This design was run with modified .lib files in place of the original ASAP7 PDK's. Gate delays, capacitances and power were changed (see the excerpt below), so these are not the results of the original ASAP7. The PDK's .lef, .gds and wire RC files are unchanged.

$ cat config.mk
export PLATFORM = asap7
export DESIGN_NAME = lab3_mem_blocking_cache_assoc_ctrl
export DESIGN_NICKNAME = d
export VERILOG_FILES = /design/src/rtl/lab3_mem_blocking_cache_assoc_ctrl.sv
export SDC_FILE = /design/constraint.sdc
export NUM_CORES = 1
export LEC_CHECK = 0
export BUFFER_PORTS_ARGS = -buffer_cell BUFx2_ASAP7_75t_R
export CAP_MARGIN = 20
export CORE_MARGIN = 1.5
export CORE_UTILIZATION = 25
export CORNER = TC
export DETAILED_ROUTE_END_ITERATION = 7
export SYNTH_ARGS = -nofsm -noshare
export SYNTH_HDL_FRONTEND = slang
export SYNTH_SLANG_ARGS = --single-unit
export TC_NLDM_LIB_FILES = /design/modified/asap7sc7p5t_AO_RVT_TT_nldm_211120.lib /design/modified/asap7sc7p5t_INVBUF_RVT_TT_nldm_220122.lib /design/modified/asap7sc7p5t_OA_RVT_TT_nldm_211120.lib /design/modified/asap7sc7p5t_SIMPLE_RVT_TT_nldm_211120.lib /design/modified/asap7sc7p5t_SEQ_RVT_TT_nldm_220123.lib
export TNS_END_PERCENT = 5
$ cat constraint.sdc
# times in ps, capacitances in fF
create_clock -name i_clk -period 424 [get_ports i_clk]
set_input_delay 127.2 -clock i_clk [delete_from_list [all_inputs] [get_ports i_clk]]
set_output_delay 127.2 -clock i_clk [all_outputs]
set_load 2 [all_outputs]
$ cat src/rtl/lab3_mem_blocking_cache_assoc_ctrl.sv
// Control unit for a blocking write-back, write-allocate cache with 1- or 2-way sets.
// Owns valid/dirty/LRU state and sequences tag check, eviction, refill and response.
module lab3_mem_blocking_cache_assoc_ctrl #(
    parameter int p_num_sets = 16,
    parameter int p_num_ways = 1,
    localparam int c_idw = $clog2(p_num_sets),
    localparam int c_wyw = (p_num_ways > 1) ? $clog2(p_num_ways) : 1
) (
    input  logic                  i_clk,
    input  logic                  i_reset,
    input  logic                  i_cachereq_val,
    output logic                  o_cachereq_rdy,
    output logic                  o_cacheresp_val,
    input  logic                  i_cacheresp_rdy,
    output logic                  o_memreq_val,
    input  logic                  i_memreq_rdy,
    input  logic                  i_memresp_val,
    output logic                  o_memresp_rdy,
    input  logic [2:0]            i_cachereq_type,
    input  logic [c_idw-1:0]      i_cachereq_idx,
    input  logic [p_num_ways-1:0] i_tag_match,
    output logic                  o_cachereq_en,
    output logic                  o_memresp_en,
    output logic                  o_write_data_mux_sel,
    output logic                  o_tag_array_ren,
    output logic [p_num_ways-1:0] o_tag_array_wen,
    output logic                  o_data_array_ren,
    output logic [p_num_ways-1:0] o_data_array_wen,
    output logic                  o_data_array_wben_full,
    output logic [c_wyw-1:0]      o_way_sel,
    output logic                  o_read_data_reg_en,
    output logic                  o_evict_addr_reg_en,
    output logic                  o_memreq_addr_mux_sel,
    output logic [2:0]            o_memreq_type,
    output logic [2:0]            o_cacheresp_type,
    output logic                  o_cacheresp_hit
);

    localparam logic [3:0] ST_IDLE = 4'd0;
    localparam logic [3:0] ST_TC   = 4'd1;
    localparam logic [3:0] ST_IN   = 4'd2;
    localparam logic [3:0] ST_RD   = 4'd3;
    localparam logic [3:0] ST_WD   = 4'd4;
    localparam logic [3:0] ST_EP   = 4'd5;
    localparam logic [3:0] ST_ER   = 4'd6;
    localparam logic [3:0] ST_EW   = 4'd7;
    localparam logic [3:0] ST_RR   = 4'd8;
    localparam logic [3:0] ST_RW   = 4'd9;
    localparam logic [3:0] ST_RU   = 4'd10;
    localparam logic [3:0] ST_WAIT = 4'd11;
    localparam logic [3:0] ST_RST  = 4'd15;

    logic [3:0]            r_state;
    logic [3:0]            w_next_state;
    logic [c_wyw-1:0]      r_way;
    logic                  r_hit;
    logic [p_num_ways-1:0] r_valid [p_num_sets];
    logic [p_num_ways-1:0] r_dirty [p_num_sets];
    logic [p_num_sets-1:0] r_lru;

    logic [p_num_ways-1:0] w_hit_vec;
    logic                  w_hit;
    logic [c_wyw-1:0]      w_hit_way;
    logic [c_wyw-1:0]      w_inv_way;
    logic                  w_all_valid;
    logic [c_wyw-1:0]      w_lru_way;
    logic [c_wyw-1:0]      w_victim;
    logic [c_wyw-1:0]      w_tc_way;
    logic                  w_victim_dirty;
    logic [p_num_ways-1:0] w_way_onehot;
    logic                  w_is_init;
    logic                  w_is_write;

    assign w_is_init  = (i_cachereq_type == 3'd2);
    assign w_is_write = (i_cachereq_type == 3'd1);

    // Tag-check results: hit way, victim choice (lowest invalid, else LRU) and victim dirtiness
    always_comb begin
        w_hit_vec      = r_valid[i_cachereq_idx] & i_tag_match;
        w_hit          = |w_hit_vec;
        w_all_valid    = &r_valid[i_cachereq_idx];
        w_lru_way      = (p_num_ways == 2) ? c_wyw'(r_lru[i_cachereq_idx]) : '0;
        w_hit_way      = '0;
        w_inv_way      = '0;
        for (int w = p_num_ways - 1; w >= 0; w--) begin
            w_hit_way = w_hit_vec[w] ? c_wyw'(w) : w_hit_way;
            w_inv_way = r_valid[i_cachereq_idx][w] ? w_inv_way : c_wyw'(w);
        end
        w_victim       = w_all_valid ? w_lru_way : w_inv_way;
        w_tc_way       = w_hit ? w_hit_way : w_victim;
        w_victim_dirty = 1'b0;
        w_way_onehot   = '0;
        for (int w = 0; w < p_num_ways; w++) begin
            w_victim_dirty  = (w_victim == c_wyw'(w))
                            ? (r_valid[i_cachereq_idx][w] & r_dirty[i_cachereq_idx][w])
                            : w_victim_dirty;
            w_way_onehot[w] = (r_way == c_wyw'(w));
        end
    end

    // Next-state selection
    always_comb begin
        w_next_state = r_state;
        case (r_state)
            ST_IDLE: w_next_state = i_cachereq_val ? ST_TC : ST_IDLE;
            ST_TC: begin
                if (w_is_init) begin
                    w_next_state = ST_IN;
                end else if (w_hit) begin
                    w_next_state = w_is_write ? ST_WD : ST_RD;
                end else begin
                    w_next_state = w_victim_dirty ? ST_EP : ST_RR;
                end
            end
            ST_IN:   w_next_state = ST_WAIT;
            ST_RD:   w_next_state = ST_WAIT;
            ST_WD:   w_next_state = ST_WAIT;
            ST_EP:   w_next_state = ST_ER;
            ST_ER:   w_next_state = i_memreq_rdy ? ST_EW : ST_ER;
            ST_EW:   w_next_state = i_memresp_val ? ST_RR : ST_EW;
            ST_RR:   w_next_state = i_memreq_rdy ? ST_RW : ST_RR;
            ST_RW:   w_next_state = i_memresp_val ? ST_RU : ST_RW;
            ST_RU:   w_next_state = w_is_write ? ST_WD : ST_RD;
            ST_WAIT: w_next_state = i_cacheresp_rdy ? ST_IDLE : ST_WAIT;
            default: w_next_state = ST_IDLE;
        endcase
    end

    // Datapath controls; reset steers to an encoding that leaves every control at 0
    always_comb begin
        o_cachereq_rdy         = 1'b0;
        o_cachereq_en          = 1'b0;
        o_cacheresp_val        = 1'b0;
        o_memreq_val           = 1'b0;
        o_memresp_rdy          = 1'b0;
        o_memresp_en           = 1'b0;
        o_write_data_mux_sel   = 1'b0;
        o_tag_array_ren        = 1'b0;
        o_tag_array_wen        = '0;
        o_data_array_ren       = 1'b0;
        o_data_array_wen       = '0;
        o_data_array_wben_full = 1'b0;
        o_read_data_reg_en     = 1'b0;
        o_evict_addr_reg_en    = 1'b0;
        o_memreq_addr_mux_sel  = 1'b0;
        o_memreq_type          = 3'd0;
        case (i_reset ? ST_RST : r_state)
            ST_IDLE: begin
                o_cachereq_rdy = 1'b1;
                o_cachereq_en  = 1'b1;
            end
            ST_TC: o_tag_array_ren = 1'b1;
            ST_IN: begin
                o_tag_array_wen        = w_way_onehot;
                o_data_array_wen       = w_way_onehot;
                o_data_array_wben_full = 1'b1;
            end
            ST_RD: begin
                o_data_array_ren   = 1'b1;
                o_read_data_reg_en = 1'b1;
            end
            ST_WD: o_data_array_wen = w_way_onehot;
            ST_EP: begin
                o_data_array_ren    = 1'b1;
                o_evict_addr_reg_en = 1'b1;
                o_read_data_reg_en  = 1'b1;
            end
            ST_ER: begin
                o_memreq_val  = 1'b1;
                o_memreq_type = 3'd1;
            end
            ST_EW, ST_RW: begin
                o_memresp_rdy = 1'b1;
                o_memresp_en  = 1'b1;
            end
            ST_RR: begin
                o_memreq_val          = 1'b1;
                o_memreq_addr_mux_sel = 1'b1;
            end
            ST_RU: begin
                o_tag_array_wen        = w_way_onehot;
                o_data_array_wen       = w_way_onehot;
                o_data_array_wben_full = 1'b1;
                o_write_data_mux_sel   = 1'b1;
            end
            ST_WAIT: o_cacheresp_val = 1'b1;
            default: o_cachereq_rdy = 1'b0;
        endcase
    end

    assign o_way_sel        = r_way;
    assign o_cacheresp_type = i_cachereq_type;
    assign o_cacheresp_hit  = r_hit;

    // State, captured way/hit and per-set valid/dirty/LRU bookkeeping
    always_ff @(posedge i_clk) begin
        if (i_reset) begin
            r_state <= ST_IDLE;
            r_way   <= '0;
            r_hit   <= 1'b0;
            r_lru   <= '0;
            for (int s = 0; s < p_num_sets; s++) begin
                r_valid[s] <= '0;
                r_dirty[s] <= '0;
            end
        end else begin
            r_state <= w_next_state;
            if (r_state == ST_TC) begin
                r_way <= w_tc_way;
                r_hit <= w_hit & ~w_is_init;
            end
            for (int w = 0; w < p_num_ways; w++) begin
                if (w_way_onehot[w] && (r_state == ST_IN || r_state == ST_RU)) begin
                    r_valid[i_cachereq_idx][w] <= 1'b1;
                    r_dirty[i_cachereq_idx][w] <= 1'b0;
                end
                if (w_way_onehot[w] && r_state == ST_WD) begin
                    r_dirty[i_cachereq_idx][w] <= 1'b1;
                end
            end
            // The way just touched becomes MRU, so the other one is next to go
            if (p_num_ways == 2 && (r_state == ST_IN || r_state == ST_RD || r_state == ST_WD)) begin
                r_lru[i_cachereq_idx] <= ~r_way[0];
            end
        end
    end

endmodule

$ cat asap7_excerpts/config.mk
# Excerpt of asap7/config.mk
# A value set with ?= is a default, which the design's own settings replace.
export DONT_USE_CELLS          = *x1p*_ASAP7* *xp*_ASAP7*
export DONT_USE_CELLS          += SDF* ICG*
export IO_PLACER_H             ?= M4
export IO_PLACER_V             ?= M5
export PLACE_DENSITY ?= 0.60
export MIN_ROUTING_LAYER       ?= M2
export MIN_CLK_ROUTING_LAYER   ?= M4
export MAX_ROUTING_LAYER       ?= M7
$ cat asap7_excerpts/tech.lef
# Excerpt of asap7/lef/asap7_tech_1x_201209.lef
LAYER M2
  TYPE ROUTING ;
  DIRECTION HORIZONTAL ;
  WIDTH 0.018 ;
  PITCH 0.045 0.036 ;
END M2
LAYER M3
  TYPE ROUTING ;
  DIRECTION VERTICAL ;
  PITCH 0.036 ;
  WIDTH 0.018 ;
END M3
LAYER M4
  TYPE ROUTING ;
  DIRECTION HORIZONTAL ;
  PITCH 0.048 ;
  WIDTH 0.024 ;
END M4
LAYER M5
  TYPE ROUTING ;
  DIRECTION VERTICAL ;
  PITCH 0.048 ;
  WIDTH 0.024 ;
END M5
LAYER M6
  TYPE ROUTING ;
  DIRECTION HORIZONTAL ;
  PITCH 0.064 ;
  WIDTH 0.032 ;
END M6
LAYER M7
  TYPE ROUTING ;
  DIRECTION VERTICAL ;
  PITCH 0.064 ;
  WIDTH 0.032 ;
  TYPE ROUTING ;
  DIRECTION VERTICAL ;
END M7
# Excerpt of asap7/lef/asap7sc7p5t_28_R_1x_220121a.lef
SITE asap7sc7p5t
  CLASS CORE ;
  SIZE 0.054 BY 0.270 ;
END asap7sc7p5t
$ cat asap7_excerpts/setRC.tcl
# Excerpt of asap7/setRC.tcl
# kohm/um and fF/um, for estimates until the routed wires are extracted.
set_layer_rc -layer M2 -resistance 4.62311E-02 -capacitance 1.84542E-01
set_layer_rc -layer M3 -resistance 3.63251E-02 -capacitance 1.53955E-01
set_layer_rc -layer M4 -resistance 2.03083E-02 -capacitance 1.89434E-01
set_layer_rc -layer M5 -resistance 1.93005E-02 -capacitance 1.71593E-01
set_layer_rc -layer M6 -resistance 1.18619E-02 -capacitance 1.76146E-01
set_layer_rc -layer M7 -resistance 1.25311E-02 -capacitance 1.47030E-01
set_wire_rc -signal -resistance 3.23151E-02 -capacitance 1.73323E-01
set_wire_rc -clock -resistance 5.13971E-02 -capacitance 1.44549E-01
$ cat asap7_excerpts/modified/cells.lib
/* modified .lib (not the original values) */
/* Excerpt of the modified library that the flow read. Cells: for some kinds of gate, the type with
   the most instances after synthesis of the first run. It also covers part of the worst setup path
   after layout of the first run. Some of that path's arcs have their delay table, with only the
   index points near the path's slews and loads. The other tables are samples, cut to their first
   index points. All files have the units and conditions of the first. Other cells, attributes and
   tables are omitted. */
/* /design/modified/asap7sc7p5t_AO_RVT_TT_nldm_211120.lib (modified) */
library (asap7sc7p5t_AO_RVT_TT_nldm_211120) {
  delay_model : table_lookup;
  capacitive_load_unit (1,ff);
  leakage_power_unit : "1pW";
  time_unit : "1ps";
  voltage_unit : "1V";
  input_threshold_pct_fall : 50;
  input_threshold_pct_rise : 50;
  nom_voltage : 0.7;
  output_threshold_pct_fall : 50;
  output_threshold_pct_rise : 50;
  slew_lower_threshold_pct_fall : 10;
  slew_lower_threshold_pct_rise : 10;
  slew_upper_threshold_pct_fall : 90;
  slew_upper_threshold_pct_rise : 90;
  lu_table_template (delay_template_7x7_x1) {
    variable_1 : input_net_transition;
    variable_2 : total_output_net_capacitance;
  }
  power_lut_template (power_template_7x7_x1) {
    variable_1 : input_transition_time;
    variable_2 : total_output_net_capacitance;
  }
  cell (AO32x1_ASAP7_75t_R) {
    area : 0.11664;
    leakage_power () {
      value : 206.97;
    }
    pin (Y) {
      direction : output;
      function : "(A1 * A2 * A3) + (B1 * B2)";
      timing () {
        related_pin : "A1";
        timing_sense : positive_unate;
        timing_type : combinational;
        cell_rise (delay_template_7x7_x1) {
          index_1 ("5, 10, 20");
          index_2 ("0.72, 1.44, 2.88");
          values ( \
            "27.4888, 32.0479, 40.0358", \
            "29.0953, 33.7211, 41.706", \
            "32.9066, 37.52, 45.5045" \
          );
        }
      }
      internal_power () {
        related_pin : "B2";
        when : "(!A1 * !A2 * !A3 * B1)";
        rise_power (power_template_7x7_x1) {
          index_1 ("5, 10, 20");
          index_2 ("0.72, 1.44, 2.88");
          values ( \
            "0.0575305, 0.059617, 0.0617669", \
            "0.056117, 0.0581795, 0.0603837", \
            "0.0539481, 0.0554887, 0.0571178" \
          );
        }
      }
    }
    pin (A1) {
      direction : input;
      capacitance : 0.422015;
    }
    pin (A2) {
      direction : input;
      capacitance : 0.350172;
    }
    pin (A3) {
      direction : input;
      capacitance : 0.390875;
    }
    pin (B1) {
      direction : input;
      capacitance : 0.372163;
    }
    pin (B2) {
      direction : input;
      capacitance : 0.336952;
    }
  }
}
/* /design/modified/asap7sc7p5t_INVBUF_RVT_TT_nldm_220122.lib (modified) */
library (asap7sc7p5t_INVBUF_RVT_TT_nldm_211120) {
  lu_table_template (delay_template_7x7_x1) {
    variable_1 : input_net_transition;
    variable_2 : total_output_net_capacitance;
  }
  power_lut_template (power_template_7x7_x1) {
    variable_1 : input_transition_time;
    variable_2 : total_output_net_capacitance;
  }
  cell (BUFx2_ASAP7_75t_R) {
    area : 0.0729;
    leakage_power () {
      value : 276.945;
    }
    pin (Y) {
      direction : output;
      function : "A";
      internal_power () {
        related_pin : "A";
        rise_power (power_template_7x7_x1) {
          index_1 ("5, 10");
          index_2 ("1.44, 2.88");
          values ( \
            "0.111228, 0.116547", \
            "0.108895, 0.113772" \
          );
        }
      }
    }
    pin (A) {
      direction : input;
      capacitance : 0.491537;
    }
  }
  cell (BUFx3_ASAP7_75t_R) {
    area : 0.08748;
    pin (Y) {
      direction : output;
      function : "A";
      timing () {
        related_pin : "A";
        timing_sense : positive_unate;
        timing_type : combinational;
        cell_rise (delay_template_7x7_x1) {
          index_1 ("5, 10, 20, 40, 80, 160");
          index_2 ("1.44, 2.88");
          values ( \
            "16.1027, 18.6302", \
            "17.9634, 20.4783", \
            "21.4193, 23.9091", \
            "26.9085, 29.4725", \
            "34.3175, 37.021", \
            "44.0421, 47.064" \
          );
        }
      }
    }
    pin (A) {
      direction : input;
      capacitance : 0.579223;
    }
  }
  cell (BUFx4f_ASAP7_75t_R) {
    area : 0.11664;
    pin (Y) {
      direction : output;
      function : "A";
      timing () {
        related_pin : "A";
        timing_sense : positive_unate;
        timing_type : combinational;
        cell_rise (delay_template_7x7_x1) {
          index_1 ("5, 10, 20, 40");
          index_2 ("2.88, 5.76");
          values ( \
            "17.2743, 20.7061", \
            "19.0476, 22.54", \
            "22.5189, 25.969", \
            "27.882, 31.4404" \
          );
        }
      }
    }
    pin (A) {
      direction : input;
      capacitance : 0.923855;
    }
  }
  cell (INVx1_ASAP7_75t_R) {
    area : 0.04374;
    leakage_power () {
      value : 63.9485;
    }
    pin (Y) {
      direction : output;
      function : "!A";
      timing () {
        related_pin : "A";
        timing_sense : negative_unate;
        timing_type : combinational;
        cell_rise (delay_template_7x7_x1) {
          index_1 ("5, 10");
          index_2 ("0.72, 1.44");
          values ( \
            "7.32158, 10.4317", \
            "9.22132, 12.3129" \
          );
        }
      }
    }
    pin (A) {
      direction : input;
      capacitance : 0.440149;
    }
  }
}
/* /design/modified/asap7sc7p5t_OA_RVT_TT_nldm_211120.lib (modified) */
library (asap7sc7p5t_OA_RVT_TT_nldm_211120) {
  lu_table_template (delay_template_7x7_x1) {
    variable_1 : input_net_transition;
    variable_2 : total_output_net_capacitance;
  }
  cell (OA211x2_ASAP7_75t_R) {
    area : 0.11664;
    leakage_power () {
      value : 196.473;
    }
    pin (Y) {
      direction : output;
      function : "(A1 * B * C) + (A2 * B * C)";
      timing () {
        related_pin : "A1";
        timing_sense : positive_unate;
        timing_type : combinational;
        cell_rise (delay_template_7x7_x1) {
          index_1 ("5, 10");
          index_2 ("1.44, 2.88, 5.76");
          values ( \
            "30.4776, 35.3279, 43.4261", \
            "32.1099, 36.9664, 45.0549" \
          );
        }
      }
    }
    pin (A1) {
      direction : input;
      capacitance : 0.47833;
    }
    pin (A2) {
      direction : input;
      capacitance : 0.50657;
    }
    pin (B) {
      direction : input;
      capacitance : 0.385936;
    }
    pin (C) {
      direction : input;
      capacitance : 0.396365;
    }
  }
}
/* /design/modified/asap7sc7p5t_SIMPLE_RVT_TT_nldm_211120.lib (modified) */
library (asap7sc7p5t_SIMPLE_RVT_TT_nldm_211120) {
  lu_table_template (delay_template_7x7_x1) {
    variable_1 : input_net_transition;
    variable_2 : total_output_net_capacitance;
  }
  cell (AND2x2_ASAP7_75t_R) {
    area : 0.08748;
    pin (Y) {
      direction : output;
      function : "(A * B)";
      timing () {
        related_pin : "B";
        timing_sense : positive_unate;
        timing_type : combinational;
        cell_rise (delay_template_7x7_x1) {
          index_1 ("20, 40, 80");
          index_2 ("1.44, 2.88, 5.76");
          values ( \
            "23.1265, 26.5621, 32.5997", \
            "28.0182, 31.5378, 37.6449", \
            "34.4883, 38.0462, 44.2" \
          );
        }
      }
    }
    pin (A) {
      direction : input;
      capacitance : 0.410827;
    }
    pin (B) {
      direction : input;
      capacitance : 0.447374;
    }
  }
  cell (AND3x1_ASAP7_75t_R) {
    area : 0.08748;
    leakage_power () {
      value : 162.224;
    }
    pin (Y) {
      direction : output;
      function : "(A * B * C)";
    }
    pin (A) {
      direction : input;
      capacitance : 0.501292;
    }
    pin (B) {
      direction : input;
      capacitance : 0.470063;
    }
    pin (C) {
      direction : input;
      capacitance : 0.469446;
    }
  }
  cell (AND4x1_ASAP7_75t_R) {
    area : 0.10206;
    pin (Y) {
      direction : output;
      function : "(A * B * C * D)";
      timing () {
        related_pin : "A";
        timing_sense : positive_unate;
        timing_type : combinational;
        cell_rise (delay_template_7x7_x1) {
          index_1 ("10, 20");
          index_2 ("0.72, 1.44, 2.88, 5.76");
          values ( \
            "26.4465, 30.4525, 37.1246, 48.8923", \
            "28.9627, 32.9306, 39.6294, 51.402" \
          );
        }
      }
    }
    pin (A) {
      direction : input;
      capacitance : 0.505427;
    }
    pin (B) {
      direction : input;
      capacitance : 0.469643;
    }
    pin (C) {
      direction : input;
      capacitance : 0.466908;
    }
    pin (D) {
      direction : input;
      capacitance : 0.482612;
    }
  }
  cell (NAND2x1_ASAP7_75t_R) {
    area : 0.08748;
    leakage_power () {
      value : 133.204;
    }
    pin (Y) {
      direction : output;
      function : "(!A) + (!B)";
      timing () {
        related_pin : "A";
        timing_sense : negative_unate;
        timing_type : combinational;
        cell_rise (delay_template_7x7_x1) {
          index_1 ("5, 10");
          index_2 ("0.72, 1.44");
          values ( \
            "19.4052, 24.9482", \
            "22.613, 28.338" \
          );
        }
      }
    }
    pin (A) {
      direction : input;
      capacitance : 0.970379;
    }
    pin (B) {
      direction : input;
      capacitance : 0.970524;
    }
  }
  cell (NOR2x1_ASAP7_75t_R) {
    area : 0.08748;
    leakage_power () {
      value : 124.735;
    }
    pin (Y) {
      direction : output;
      function : "(!A * !B)";
      timing () {
        related_pin : "A";
        timing_sense : negative_unate;
        timing_type : combinational;
        cell_rise (delay_template_7x7_x1) {
          index_1 ("5, 10");
          index_2 ("0.72, 1.44");
          values ( \
            "15.3836, 20.0341", \
            "17.8759, 22.563" \
          );
        }
      }
    }
    pin (A) {
      direction : input;
      capacitance : 0.660898;
    }
    pin (B) {
      direction : input;
      capacitance : 0.671339;
    }
  }
  cell (OR4x1_ASAP7_75t_R) {
    area : 0.10206;
    leakage_power () {
      value : 154.559;
    }
    pin (Y) {
      direction : output;
      function : "(A) + (B) + (C) + (D)";
      timing () {
        related_pin : "A";
        timing_sense : positive_unate;
        timing_type : combinational;
        cell_rise (delay_template_7x7_x1) {
          index_1 ("5, 10, 20");
          index_2 ("0.72, 1.44, 2.88");
          values ( \
            "16.8706, 20.7028, 27.9815", \
            "18.9892, 22.8032, 30.0888", \
            "22.6329, 26.4491, 33.7441" \
          );
        }
      }
    }
    pin (A) {
      direction : input;
      capacitance : 0.482902;
    }
    pin (B) {
      direction : input;
      capacitance : 0.447003;
    }
    pin (C) {
      direction : input;
      capacitance : 0.443699;
    }
    pin (D) {
      direction : input;
      capacitance : 0.459458;
    }
  }
  cell (TIELOx1_ASAP7_75t_R) {
    area : 0.04374;
    leakage_power () {
      value : 2.6655;
    }
    pin (L) {
      direction : output;
      function : "0";
    }
  }
  cell (XOR2x2_ASAP7_75t_R) {
    area : 0.16038;
    leakage_power () {
      value : 301.512;
    }
    pin (Y) {
      direction : output;
      function : "(A * !B) + (!A * B)";
      timing () {
        related_pin : "A";
        timing_sense : positive_unate;
        timing_type : combinational;
        when : "!B";
        cell_rise (delay_template_7x7_x1) {
          index_1 ("5, 10");
          index_2 ("1.44, 2.88");
          values ( \
            "27.9968, 32.7449", \
            "29.4629, 34.2077" \
          );
        }
      }
    }
    pin (A) {
      direction : input;
      capacitance : 0.819545;
    }
    pin (B) {
      direction : input;
      capacitance : 0.865108;
    }
  }
}
/* /design/modified/asap7sc7p5t_SEQ_RVT_TT_nldm_220123.lib (modified) */
library (asap7sc7p5t_SEQ_RVT_TT_nldm_220123) {
  lu_table_template (delay_template_7x7) {
    variable_1 : input_net_transition;
    variable_2 : total_output_net_capacitance;
  }
  power_lut_template (passive_power_template_7x1) {
    variable_1 : input_transition_time;
  }
  cell (DFFHQNx1_ASAP7_75t_R) {
    area : 0.2916;
    leakage_power () {
      value : 482.448;
    }
    pin (QN) {
      direction : output;
      function : "IQN";
      timing () {
        related_pin : "CLK";
        timing_sense : non_unate;
        timing_type : rising_edge;
        cell_rise (delay_template_7x7) {
          index_1 ("20, 40");
          index_2 ("1.44, 2.88, 5.76");
          values ( \
            "90.799, 103.499, 124.79", \
            "99.4438, 112.152, 133.437" \
          );
        }
      }
    }
    pin (CLK) {
      direction : input;
      capacitance : 0.403526;
      internal_power () {
        when : "(!D * !QN)";
        fall_power (passive_power_template_7x1) {
          index_1 ("5, 10");
          values ( \
            "0.384471, 0.382171" \
          );
        }
      }
    }
    pin (D) {
      direction : input;
      capacitance : 0.474999;
    }
    ff (IQN,IQNN) {
      clocked_on : "CLK";
      next_state : "!D";
    }
  }
}
(results with the modified .lib)
Cells and area after synthesis of the first run, for the excerpt's cell types
{"cell_type": "BUFx2", "count": 44, "total_area_um2": 3.208}
{"cell_type": "DFFHQNx1", "count": 37, "total_area_um2": 10.789}
{"cell_type": "INVx1", "count": 35, "total_area_um2": 1.531}
{"cell_type": "NAND2x1", "count": 31, "total_area_um2": 2.712}
{"cell_type": "AO32x1", "count": 29, "total_area_um2": 3.383}
{"cell_type": "AND3x1", "count": 20, "total_area_um2": 1.750}
{"cell_type": "OA211x2", "count": 19, "total_area_um2": 2.216}
{"cell_type": "AND2x2", "count": 16, "total_area_um2": 1.400}
{"cell_type": "BUFx3", "count": 8, "total_area_um2": 0.700}
{"cell_type": "OR4x1", "count": 6, "total_area_um2": 0.612}
{"cell_type": "BUFx4f", "count": 3, "total_area_um2": 0.350}
{"cell_type": "NOR2x1", "count": 3, "total_area_um2": 0.262}
{"cell_type": "AND4x1", "count": 2, "total_area_um2": 0.204}
{"cell_type": "XOR2x2", "count": 1, "total_area_um2": 0.160}
{"cell_type": "TIELOx1", "count": 1, "total_area_um2": 0.044}
{"cell_type": "types not in the excerpt (17)", "count": 49, "total_area_um2": 5.803}
{"cell_type": "all cells", "count": 304, "total_area_um2": 35.123}

Cell delays on the worst setup path of the routed design of the first run
With extracted wires. A load is pins plus wire; the timer also models wire resistance, so a delay can differ from the table's value at that load.
{"block": "layout_launch", "path_kind": "flip-flop to output port", "launch_clock_arrival_ps": 57.1}
{"cell_type": "DFFHQNx1", "arc": "CLK->QN", "edge_in_out": "rise->rise", "input_wire_delay_ps": 0.0, "in_slew_ps": 21.5, "fanout": 4, "output_load_fF": 2.78, "arc_delay_ps": 103.2, "t_out_ps": 160.3}
{"cell_type": "BUFx3", "arc": "A->Y", "edge_in_out": "rise->rise", "input_wire_delay_ps": 0.1, "in_slew_ps": 58.6, "fanout": 3, "output_load_fF": 2.51, "arc_delay_ps": 32.2, "t_out_ps": 192.6}
{"cell_type": "BUFx4f", "arc": "A->Y", "edge_in_out": "rise->rise", "input_wire_delay_ps": 0.3, "in_slew_ps": 14.0, "fanout": 6, "output_load_fF": 3.23, "arc_delay_ps": 20.8, "t_out_ps": 213.6}
{"cell_type": "AND4x1", "arc": "A->Y", "edge_in_out": "rise->rise", "input_wire_delay_ps": 0.3, "in_slew_ps": 12.0, "fanout": 3, "output_load_fF": 1.89, "arc_delay_ps": 33.0, "t_out_ps": 246.9}
{"cell_type": "AND2x2", "arc": "B->Y", "edge_in_out": "rise->rise", "input_wire_delay_ps": 0.2, "in_slew_ps": 24.2, "fanout": 1, "output_load_fF": 0.85, "arc_delay_ps": 22.7, "t_out_ps": 269.9}
{"cell_type": "BUFx3", "arc": "A->Y", "edge_in_out": "rise->rise", "input_wire_delay_ps": 0.1, "in_slew_ps": 9.0, "fanout": 1, "output_load_fF": 2.38, "arc_delay_ps": 19.1, "t_out_ps": 289.1}
{"block": "layout_capture", "t_arrival_ps": 289.4, "required_time_ps": 296.8, "path_slack_ps": 7.4}

(results with the modified .lib)
==> flow_summary.yaml, run 1 <==
power_and_ir_drop:
  post-layout-total-power_uw: 207
  power_density_mw_per_mm2: 5490
  p_leak_nw: 59.2
  peak_supply_drop_mv: 1.11
cells_and_area:
  layout-drive-gt1-share: 0.369
  filler_cell_count: 639
  syn2layout_area_growth_pct: 7.14
  final-seq-area_sq_um: 10.8
  finish.instance_area_sq_um: 37.6
  antenna_cells: 0
  multi_input_comb_area_sq_um: 17.2
  fin_nets: 319
logic_synthesis:
  synth_seq_area_share: 0.307
  ys_seq_elements: 37
  synth_largest_area_cell: "DFFHQNx1"
  synth_largest_type_area_fraction: 0.307
  netlist_area_sq_um: 35.1
  leading_cell_types_by_total_area_after_synthesis: "DFFHQNx1 (31%), AO32x1 (9.6%), BUFx2 (9.1%), NAND2x1 (7.7%), OA211x2 (6.3%)"
  synthDistinctLibCells: 32
  synthesis.instances: 304
  async_s_r_ff_share_synth: 0
  yosysWarningCount: 1
  post_synth.cell_area_avg_sq_um: 0.116
  synth_commonest_cells: "BUFx2 (44), DFFHQNx1 (37), INVx1 (35)"
  most_frequent_cell_after_synthesis: "BUFx2"
  synth_flop_cell: "DFFHQNx1"
sta:
  fin_skew_ps: 3.20
  slew-limit-headroom: 0.700
  final_period_minus_worst_setup_slack_ps: 417
  worst_slew_pin_tran_ps: 96.0
  fmax_ghz: 2.40
  finalHoldViolations: 0
  final-max-slew-violation-count: 0
  grt_setup_unrepaired: "true"
  min_period_over_period: 0.983
  setup_viol: 0
global_routing:
  wire_length_of_the_first_global_routing_pass_mm: 1.17
  via_count_of_the_first_global_routing_pass: 2318
  globalRouteOverflowTotal: 0
  grt_start_max_net_pins: 25
  track_usage: 0.0400
critical_path:
  r2r_slack_ps: 76
  crit_required_ps: 297
  critPathCaptureType: "output port"
  worstSetupStartpointType: "flop"
  timing_worst_setup_path_type: "flop to output port"
  critical_path_arrival_ps: 289
  critPathMaxFanout: 6
routing:
  ant_nets: 0
  route.detailed.wl_per_inst_um: 1.93
  drc: 0
  m4_wirelength_um: 61
  num_vias: 2582
  m3_wirelength_um: 356
  detail_route.wirelength_um: 757
  route.detailed.vias_per_inst: 6.59
  detailedRoute.firstIterationViolations: 86
  drt-pass1-iter-count: 4
  drt-m2-wl_um: 316
clocking:
  number_of_clock_sinks: 37
  htree_levels: 2
  clock_latency_ps: 57
  tritoncts: "built"
  root_buffer: "BUFx4"
  clkSlewWorstSetupHoldPaths_ps: 22
  cts_inserted_buffers: 5
  ctsLongestPathBuffers: 2
die:
  design.core.area_sq_um: 137
  num_rows: 43
  die_span_in_y_um: 14.9
  initial_utilization: 0.256
  dieArea_sq_um: 221
  dieWidth_um: 14.9
  io_pins: 37
placement:
  port_buffers: 33
  dp_hpwl_um: 566
  dpl_cell_area_sq_um: 36.3
  gp_congestion: 0.513
worst_hold_path:
  hold_class: "flop to flop"
outcome:
  outcome: "complete, no violations"
flow_run:
  max_cap_viol_count: 0
timing repair:
action,4_1_cts,5_1_grt
pin swaps,0,1
setup buffers,2,3
hold endpoints to repair,0,0
setup endpoints to repair,5,6
hold buffers,0,0
resized for setup,1,4
metal layers:
metal  track usage  part of all wire
M4          0.0128             0.081
M3          0.0771              0.47
M6               0                 0
M7               0                 0
M5          0.0113             0.032
M2          0.0933              0.42
cell usage in the layout (no fill, tap or decap), drive strengths merged, types with 3 or more instances in the layout:
master  instances
AND2           16
AND3           20
AND4            3
AO21            7
AO221           3
AO32           29
BUF            57
DFFHQN         37
INV            42
NAND2          31
NOR2            4
OA21            6
OA211          19
OAI21           8
OR3             6
OR4             6
TIELO           3
cell type report:
class | count | area share
repair buffers | 52 | 0.119
well taps | 86 | 0.0666
inverters | 39 | 0.0480
multi-input cells | 167 | 0.458
tie cells | 3 | 0.00349
clock inverters | 3 | 0.00504
flip-flops and latches | 37 | 0.287
clock buffers | 5 | 0.0136
registers in the layout, summed over array words and instances, names as in the netlist:
| register | cells |
|---|---|
| r_valid | 16 |
| r_state | 4 |
| o_cacheresp_hit | 1 |
| r_dirty | 16 |
worst max-delay path, stage by stage (launching register included):
cell and delay (ps):
DFFHQNx1 103, BUFx3 32, BUFx4f 21, AND4x1 33, AND2x2 23, BUFx3 19
path summary, 6_finish.rpt:
kind	cells past startpoint	end	startpoint
max	5	o_tag_array_ren	r_state[3]
min	1	r_valid[3]	r_valid[3]
max reg2reg	6	r_state[2]	r_valid[6]
min reg2reg	1	r_valid[3]	r_valid[3]
cell families (layout without fill, tap and decap cells):
family,Yosys count,in the layout,share of synthesized area
flops,37,37,0.307
other cells,1,3,0.00125
compound gates,76,76,0.252
xor+xnor,1,1,0.00457
buf+inv,99,99,0.201
simple gates,90,90,0.234
metrics by stage:
step	setup TNS (ps)	hold slack, ps	std cells	setup WS [ps]	utilization
finish	0	82.3	392	7.37	0.274
floorplan	0	80.0	306	16.0	-
global route	-4.94	85.3	392	-2.91	0.274
global placement	0	82.8	379	5.01	0.265
CTS	0	83.0	389	0.274	0.271
detailed placement	-3.48	82.7	379	-3.48	0.265
where the power goes:
part / switching, mW / total, mW / internal (mW) / leakage [nW]
sequential: 0.00254 / 0.0769 / 0.0744 / 17.0
clock: 0.0304 / 0.0453 / 0.0149 / 1.44
combinational: 0.0497 / 0.0844 / 0.0347 / 40.7
total: 0.0826 / 0.207 / 0.124 / 59.2
Note: power is estimated with default switching activity, not from simulation.
==> inputs of run 2 (changes only) <==
--- a/config.mk
+++ b/config.mk
@@ -7,10 +7,13 @@
 export LEC_CHECK = 0
 export BUFFER_PORTS_ARGS = -buffer_cell BUFx2_ASAP7_75t_R
 export CAP_MARGIN = 20
+export CELL_PAD_IN_SITES_DETAIL_PLACEMENT = 2
+export CELL_PAD_IN_SITES_GLOBAL_PLACEMENT = 2
 export CORE_MARGIN = 1.5
 export CORE_UTILIZATION = 25
 export CORNER = TC
 export DETAILED_ROUTE_END_ITERATION = 7
+export PLACE_DENSITY_LB_ADDON = 0.1
 export SYNTH_ARGS = -nofsm -noshare
 export SYNTH_HDL_FRONTEND = slang
 export SYNTH_SLANG_ARGS = --single-unit
(results with the modified .lib)
==> flow_summary.yaml, run 2 (synthesis gave the netlist of run 1 again) <==
critical_path:
  timing_worst_setup_path_type: "flop to output port"
  r2r_slack_ps: 82
  cpMaxStageDelayCell: "DFFHQNx1"
  worstSetupStartpoint: "r_state[1]"
  worst-path-buf-inv: 3
  critPathMaxFanout: 4
  critical_path_arrival_ps: 288
  worst_path_dominant_cell_family: "flip-flops"
  critPathCaptureType: "output port"
  crit-reg2reg-capture: "r_dirty[11]"
  crit_chain: "BUFx3, BUFx6f, XOR2x2, AND3x1, BUFx2"
  r2r.worst_path.cells: 6
  worstSetupStartpointType: "flop"
  r2r_start: "r_state[2]"
  crit_required_ps: 297
  crit_path_max_incr_delay_ps: 91
cells_and_area:
  reg_top3: "r_dirty (16), r_valid (16), r_state (4)"
  fin_nets: 323
  layout.cells.most_common_list: "DFFHQNx1 (37), INVx1 (35), BUFx2 (33), NAND2x1 (31), AO32x1 (29)"
  most_common_library_cell_in_the_layout_ignoring_fill_and_taps: "DFFHQNx1"
  finish.instance_area_sq_um: 38.0
  antenna_cells: 0
  syn2layout_area_growth_pct: 8.05
  layout-drive-gt1-share: 0.372
global_routing:
  via_count_of_the_first_global_routing_pass: 2526
  grt_start_max_net_pins: 21
  wire_length_of_the_first_global_routing_pass_mm: 1.36
  track_usage: 0.0481
  globalRouteOverflowTotal: 0
sta:
  worst_slew_pin_tran_ps: 100
  setup_viol: 0
  fmax_ghz: 2.41
  final-max-slew-violation-count: 0
  final_period_minus_worst_setup_slack_ps: 416
  min_period_over_period: 0.980
  slew-limit-headroom: 0.687
  finalWorstSetupSlack_ps: 8.34
  grt_setup_unrepaired: "true"
  fin_skew_ps: 3.06
  finalHoldViolations: 0
flow_run:
  max_cap_viol_count: 0
routing:
  detail_route.wirelength_um: 891
  m4_wirelength_um: 45
  topRoutingLayerUsed: "M5"
  ant_nets: 0
  detailedRoute.firstIterationViolations: 50
  drt-m2-wl_um: 419
  num_vias: 2622
  route.detailed.wl_per_inst_um: 2.26
  route.detailed.vias_per_inst: 6.64
  drc: 0
  drt-pass1-iter-count: 2
  m3_wirelength_um: 400
power_and_ir_drop:
  power_density_mw_per_mm2: 5660
  peak_supply_drop_mv: 0.870
  p_leak_nw: 60.2
clocking:
  root_buffer: "BUFx4"
  clkSlewWorstSetupHoldPaths_ps: 23
  htree_levels: 2
  cts_inserted_buffers: 5
  tritoncts: "built"
  clock_latency_ps: 58
  cts_hold_buf: 0
  number_of_clock_sinks: 37
  ctsLongestPathBuffers: 2
worst_hold_path:
  hold_class: "flop to flop"
  hold_ep: "r_valid[2]"
  hold_depth: 1
  timing.hold.worst.start: "r_valid[2]"
placement:
  dp_hpwl_um: 684
  gp_congestion: 0.511
  port_buffers: 33
  dpl_cell_area_sq_um: 36.5
  dp_worst_setup_slack_ps: -7.24
die:
  initial_utilization: 0.256
  die_span_in_y_um: 14.9
  design.core.area_sq_um: 137
  dieArea_sq_um: 221
  num_rows: 43
  dieWidth_um: 14.9
  io_pins: 37
outcome:
  outcome: "complete, no violations"
## run 2: changes by cell type in the layout (fill, tap and decap cells not counted), moves of 2 or more
cell    delta
AND2x2     -2
AND2x4     +2
BUFx3      +6
BUFx6f     -2
INVx1      +2
INVx2      -2
INVx3      -2
## run 2: cell type report
cell class,count,area (sq um)
well taps,86,2.51
repair buffers,56,4.65
tie cells,3,0.131
flip-flops and latches,37,10.8
inverters,39,1.78
clock buffers,6,0.685
multi-input cells,167,17.4
clock inverters,1,0.0437
fillers,769,99.3
## run 2: repair_timing
action                                  in CTS  in global routing
gates cloned                                 0                  0
endpoints found under the setup margin       4                  6
resized for setup                            0                  4
setup buffers                                2                  4
## run 2: routing by layer
metal | GRT usage | vias up
M1 | - | 1027
M2 | 0.116 | 1471
M3 | 0.0892 | 97
M4 | 0.0154 | 27
M5 | 0.0133 | 0
M6 | 0 | 0
M7 | 0 | -
## run 2: worst max path at each step
stage	endpoint	depth (start not counted)
after floorplan	o_data_array_wen	7
after global placement	r_state[2]	8
after detailed placement	r_state[2]	8
after CTS	o_data_array_wen	4
after global routing	o_data_array_wen	5
final	o_data_array_ren	5
## run 2: per-stage QoR
step	utilization	hold slack, ps	cells	power (mW)	TNS [ps]
finish	0.276	83.0	395	0.215	0
CTS	0.272	83.3	391	0.213	-1.83
global route	0.276	86.6	395	0.226	-3.74
global placement	0.266	82.1	382	0.162	-2.04
detailed placement	0.266	82.5	382	0.161	-9.50
floorplan	-	80.0	306	0.146	0
## run 2: power by group
part,internal (mW),switching (mW)
clock network,0.0189,0.0312
registers,0.0743,0.00143
logic,0.0358,0.0531
==> inputs of run 3 (changes only) <==
--- a/config.mk
+++ b/config.mk
@@ -5,6 +5,7 @@
 export SDC_FILE = /design/constraint.sdc
 export NUM_CORES = 1
 export LEC_CHECK = 0
+export ABC_AREA = 1
 export BUFFER_PORTS_ARGS = -buffer_cell BUFx2_ASAP7_75t_R
 export CAP_MARGIN = 20
 export CELL_PAD_IN_SITES_DETAIL_PLACEMENT = 2
(results with the modified .lib)
==> flow_summary.yaml, run 3 <==
sta:
  worst_slew_pin_tran_ps: 64.1
  setup_viol: 0
  slew-limit-headroom: 0.800
  fmax_ghz: 2.40
  final_period_minus_worst_setup_slack_ps: 417
  finalHoldViolations: 0
  finalWorstSetupSlack_ps: 6.96
  hold-worst-slack_ps: 91.1
  fin_skew_ps: 3.80
  grt_setup_unrepaired: "true"
  min_period_over_period: 0.984
  post_route_setup_tns_ps: 0
  final-max-slew-violation-count: 0
clocking:
  clock_latency_ps: 59
  cts_hold_buf: 0
  clkSlewWorstSetupHoldPaths_ps: 24
  number_of_clock_sinks: 37
  cts_inserted_buffers: 5
  htree_levels: 2
  ctsLongestPathBuffers: 2
  tritoncts: "built"
  root_buffer: "BUFx4"
critical_path:
  worstSetupStartpointType: "flop"
  crit_required_ps: 297
  worst_path_dominant_cell_family: "flip-flops"
  crit_chain: "INVx1, AND2x4, AND2x2, AO32x1, BUFx3"
  crit_path_max_incr_delay_ps: 96
  critical_path_arrival_ps: 290
  critPathCaptureType: "output port"
  timing_worst_setup_path_type: "flop to output port"
  critPathMaxFanout: 7
  cpMaxStageDelayCell: "DFFHQNx1"
  worst-path-buf-inv: 2
power_and_ir_drop:
  post-layout-total-power_uw: 175
  seqPwrFrac: 0.410
  internal_power_uw: 112
  clkPwrFrac: 0.331
  peak_supply_drop_mv: 0.846
  p_sw_uw: 63.6
  combinationalPowerShare: 0.259
  switching_share: 0.363
  p_leak_nw: 74.2
  power_density_mw_per_mm2: 4060
logic_synthesis:
  netlist_area_sq_um: 37.4
  post_synth.cell_area_avg_sq_um: 0.108
  synth_flop_cell: "DFFHQNx1"
  yosysWarningCount: 1
  ys_seq_elements: 37
  synth_seq_area_share: 0.289
  synthDistinctLibCells: 24
  synthesis.instances: 345
  most_frequent_cell_after_synthesis: "INVx1"
  async_s_r_ff_share_synth: 0
  synth_largest_area_cell: "DFFHQNx1"
  leading_cell_types_by_total_area_after_synthesis: "DFFHQNx1 (29%), AND2x2 (13%), INVx1 (9.2%), NOR2x1 (6.6%), AOI21x1 (6.2%)"
  synth_largest_type_area_fraction: 0.289
  synth_commonest_cells: "INVx1 (79), AND2x2 (56), DFFHQNx1 (37)"
worst_hold_path:
  hold_class: "flop to flop"
flow_run:
  max_cap_viol_count: 0
global_routing:
  grt_start_max_net_pins: 24
  wire_length_of_the_first_global_routing_pass_mm: 1.46
  globalRouteOverflowTotal: 0
  track_usage: 0.0507
  via_count_of_the_first_global_routing_pass: 2790
die:
  num_rows: 44
  dieArea_sq_um: 232
  initial_utilization: 0.258
  design.core.area_sq_um: 145
  die_span_in_y_um: 15.2
  dieWidth_um: 15.2
  io_pins: 37
cells_and_area:
  antenna_cells: 0
  reg_top3: "r_dirty (16), r_valid (16), r_state (4)"
  finish.utilization: 0.298
  finish.instance_area_sq_um: 43.2
  layout.cells.most_common_list: "INVx1 (78), AND2x2 (50), DFFHQNx1 (37), BUFx2 (28)"
  final-instance-count-excl-fill: 467
  layout-drive-gt1-share: 0.396
  fin_nets: 392
  syn2layout_area_growth_pct: 15.5
  most_common_library_cell_in_the_layout_ignoring_fill_and_taps: "INVx1"
routing:
  m4_wirelength_um: 37
  route.detailed.vias_per_inst: 5.80
  drt-m2-wl_um: 437
  ant_nets: 0
  num_vias: 2708
  detailedRoute.firstIterationViolations: 34
  drt-pass1-iter-count: 4
  route.detailed.wl_per_inst_um: 1.99
  drc: 0
  m3_wirelength_um: 427
  detail_route.wirelength_um: 930
placement:
  placed_cells: 450
  port_buffers: 33
  dpl_cell_area_sq_um: 40.8
  gp_congestion: 0.520
  dp_hpwl_um: 711
  dp_worst_setup_slack_ps: 20.2
outcome:
  outcome: "complete, no violations"
run 3: changes by cell type in the layout (fill, tap and decap cells not counted), sizes merged, moves of 6 or more:
| cell | before | now |
|---|---|---|
| OAI21 | 8 | 18 |
| OR4 | 6 | 0 |
| OA21 | 6 | 14 |
| AND2 | 16 | 57 |
| AOI22 | 0 | 6 |
| NAND2 | 31 | 0 |
| NOR2 | 4 | 37 |
| OR3 | 6 | 0 |
| INV | 40 | 82 |
| AO32 | 29 | 10 |
| OA211 | 19 | 2 |
| AOI21 | 0 | 20 |
run 3: worst paths after layout:
| check | slack (ps) | endpoint | start | depth (start not counted) |
|---|---|---|---|---|
| max reg2reg | 106 | r_state[2] | r_state[0] | 9 |
| min reg2reg | 91 | r_valid[3] | r_valid[3] | 3 |
| min | 91 | r_valid[3] | r_valid[3] | 3 |
| max | 7 | o_read_data_reg_en | r_state[2] | 5 |
run 3: kinds of logic after synthesis:
logic type / after synthesis / synth area share
other: 1 / 0.00117
and+or+nand+nor: 116 / 0.288
AOI/OAI and AO/OA: 80 / 0.254
DFF: 37 / 0.289
buffers and inverters: 111 / 0.169
run 3: power by group through the flow:
| stage | Sequential (mW) | Clock, mW | Combinational [mW] |
|---|---|---|---|
| finish | 0.0718 | 0.0580 | 0.0455 |
| detailed placement | 0.0753 | 0 | 0.0420 |
| global route | 0.0719 | 0.0631 | 0.0490 |
| global placement | 0.0753 | 0 | 0.0422 |
| CTS | 0.0718 | 0.0595 | 0.0455 |
| floorplan | 0.0754 | 0 | 0.0313 |
run 3: worst register-to-register path, stage delays in order (launching register included):
cell and delay [ps]:
DFFHQNx1 98, BUFx3 36, NOR2x2 23, AND2x4 24, BUFx3 20, AOI21x1 13, OA211x2 44, INVx1 12
AOI21x1 14, NOR2x2 17
run 3: timing repair:
item,in CTS,in global routing
pin swaps,3,3
gates resized for setup,7,8
setup endpoints to repair,6,6
setup buffers,4,5
hold endpoints to repair,0,0
run 3: per-layer routing:
layer | up-vias | part of all wire | global-route usage
M7 | - | 0 | 0
M5 | 0 | 0.029 | 0.0131
M2 | 1490 | 0.47 | 0.119
M6 | 0 | 0 | 0
M3 | 66 | 0.46 | 0.0983
M4 | 29 | 0.040 | 0.0161
M1 | 1123 | - | -
run 3: final cells by class:
type | instances | area (sq um)
Clock buffer | 7 | 0.860
Sequential cell | 37 | 10.8
Clock inverter | 1 | 0.0729
Multi-Input combinational cell | 196 | 20.8
Timing Repair Buffer | 54 | 4.37
Inverter | 81 | 3.62
Fill cell | 869 | 102
Tap cell | 88 | 2.57
Tie cell | 3 | 0.131
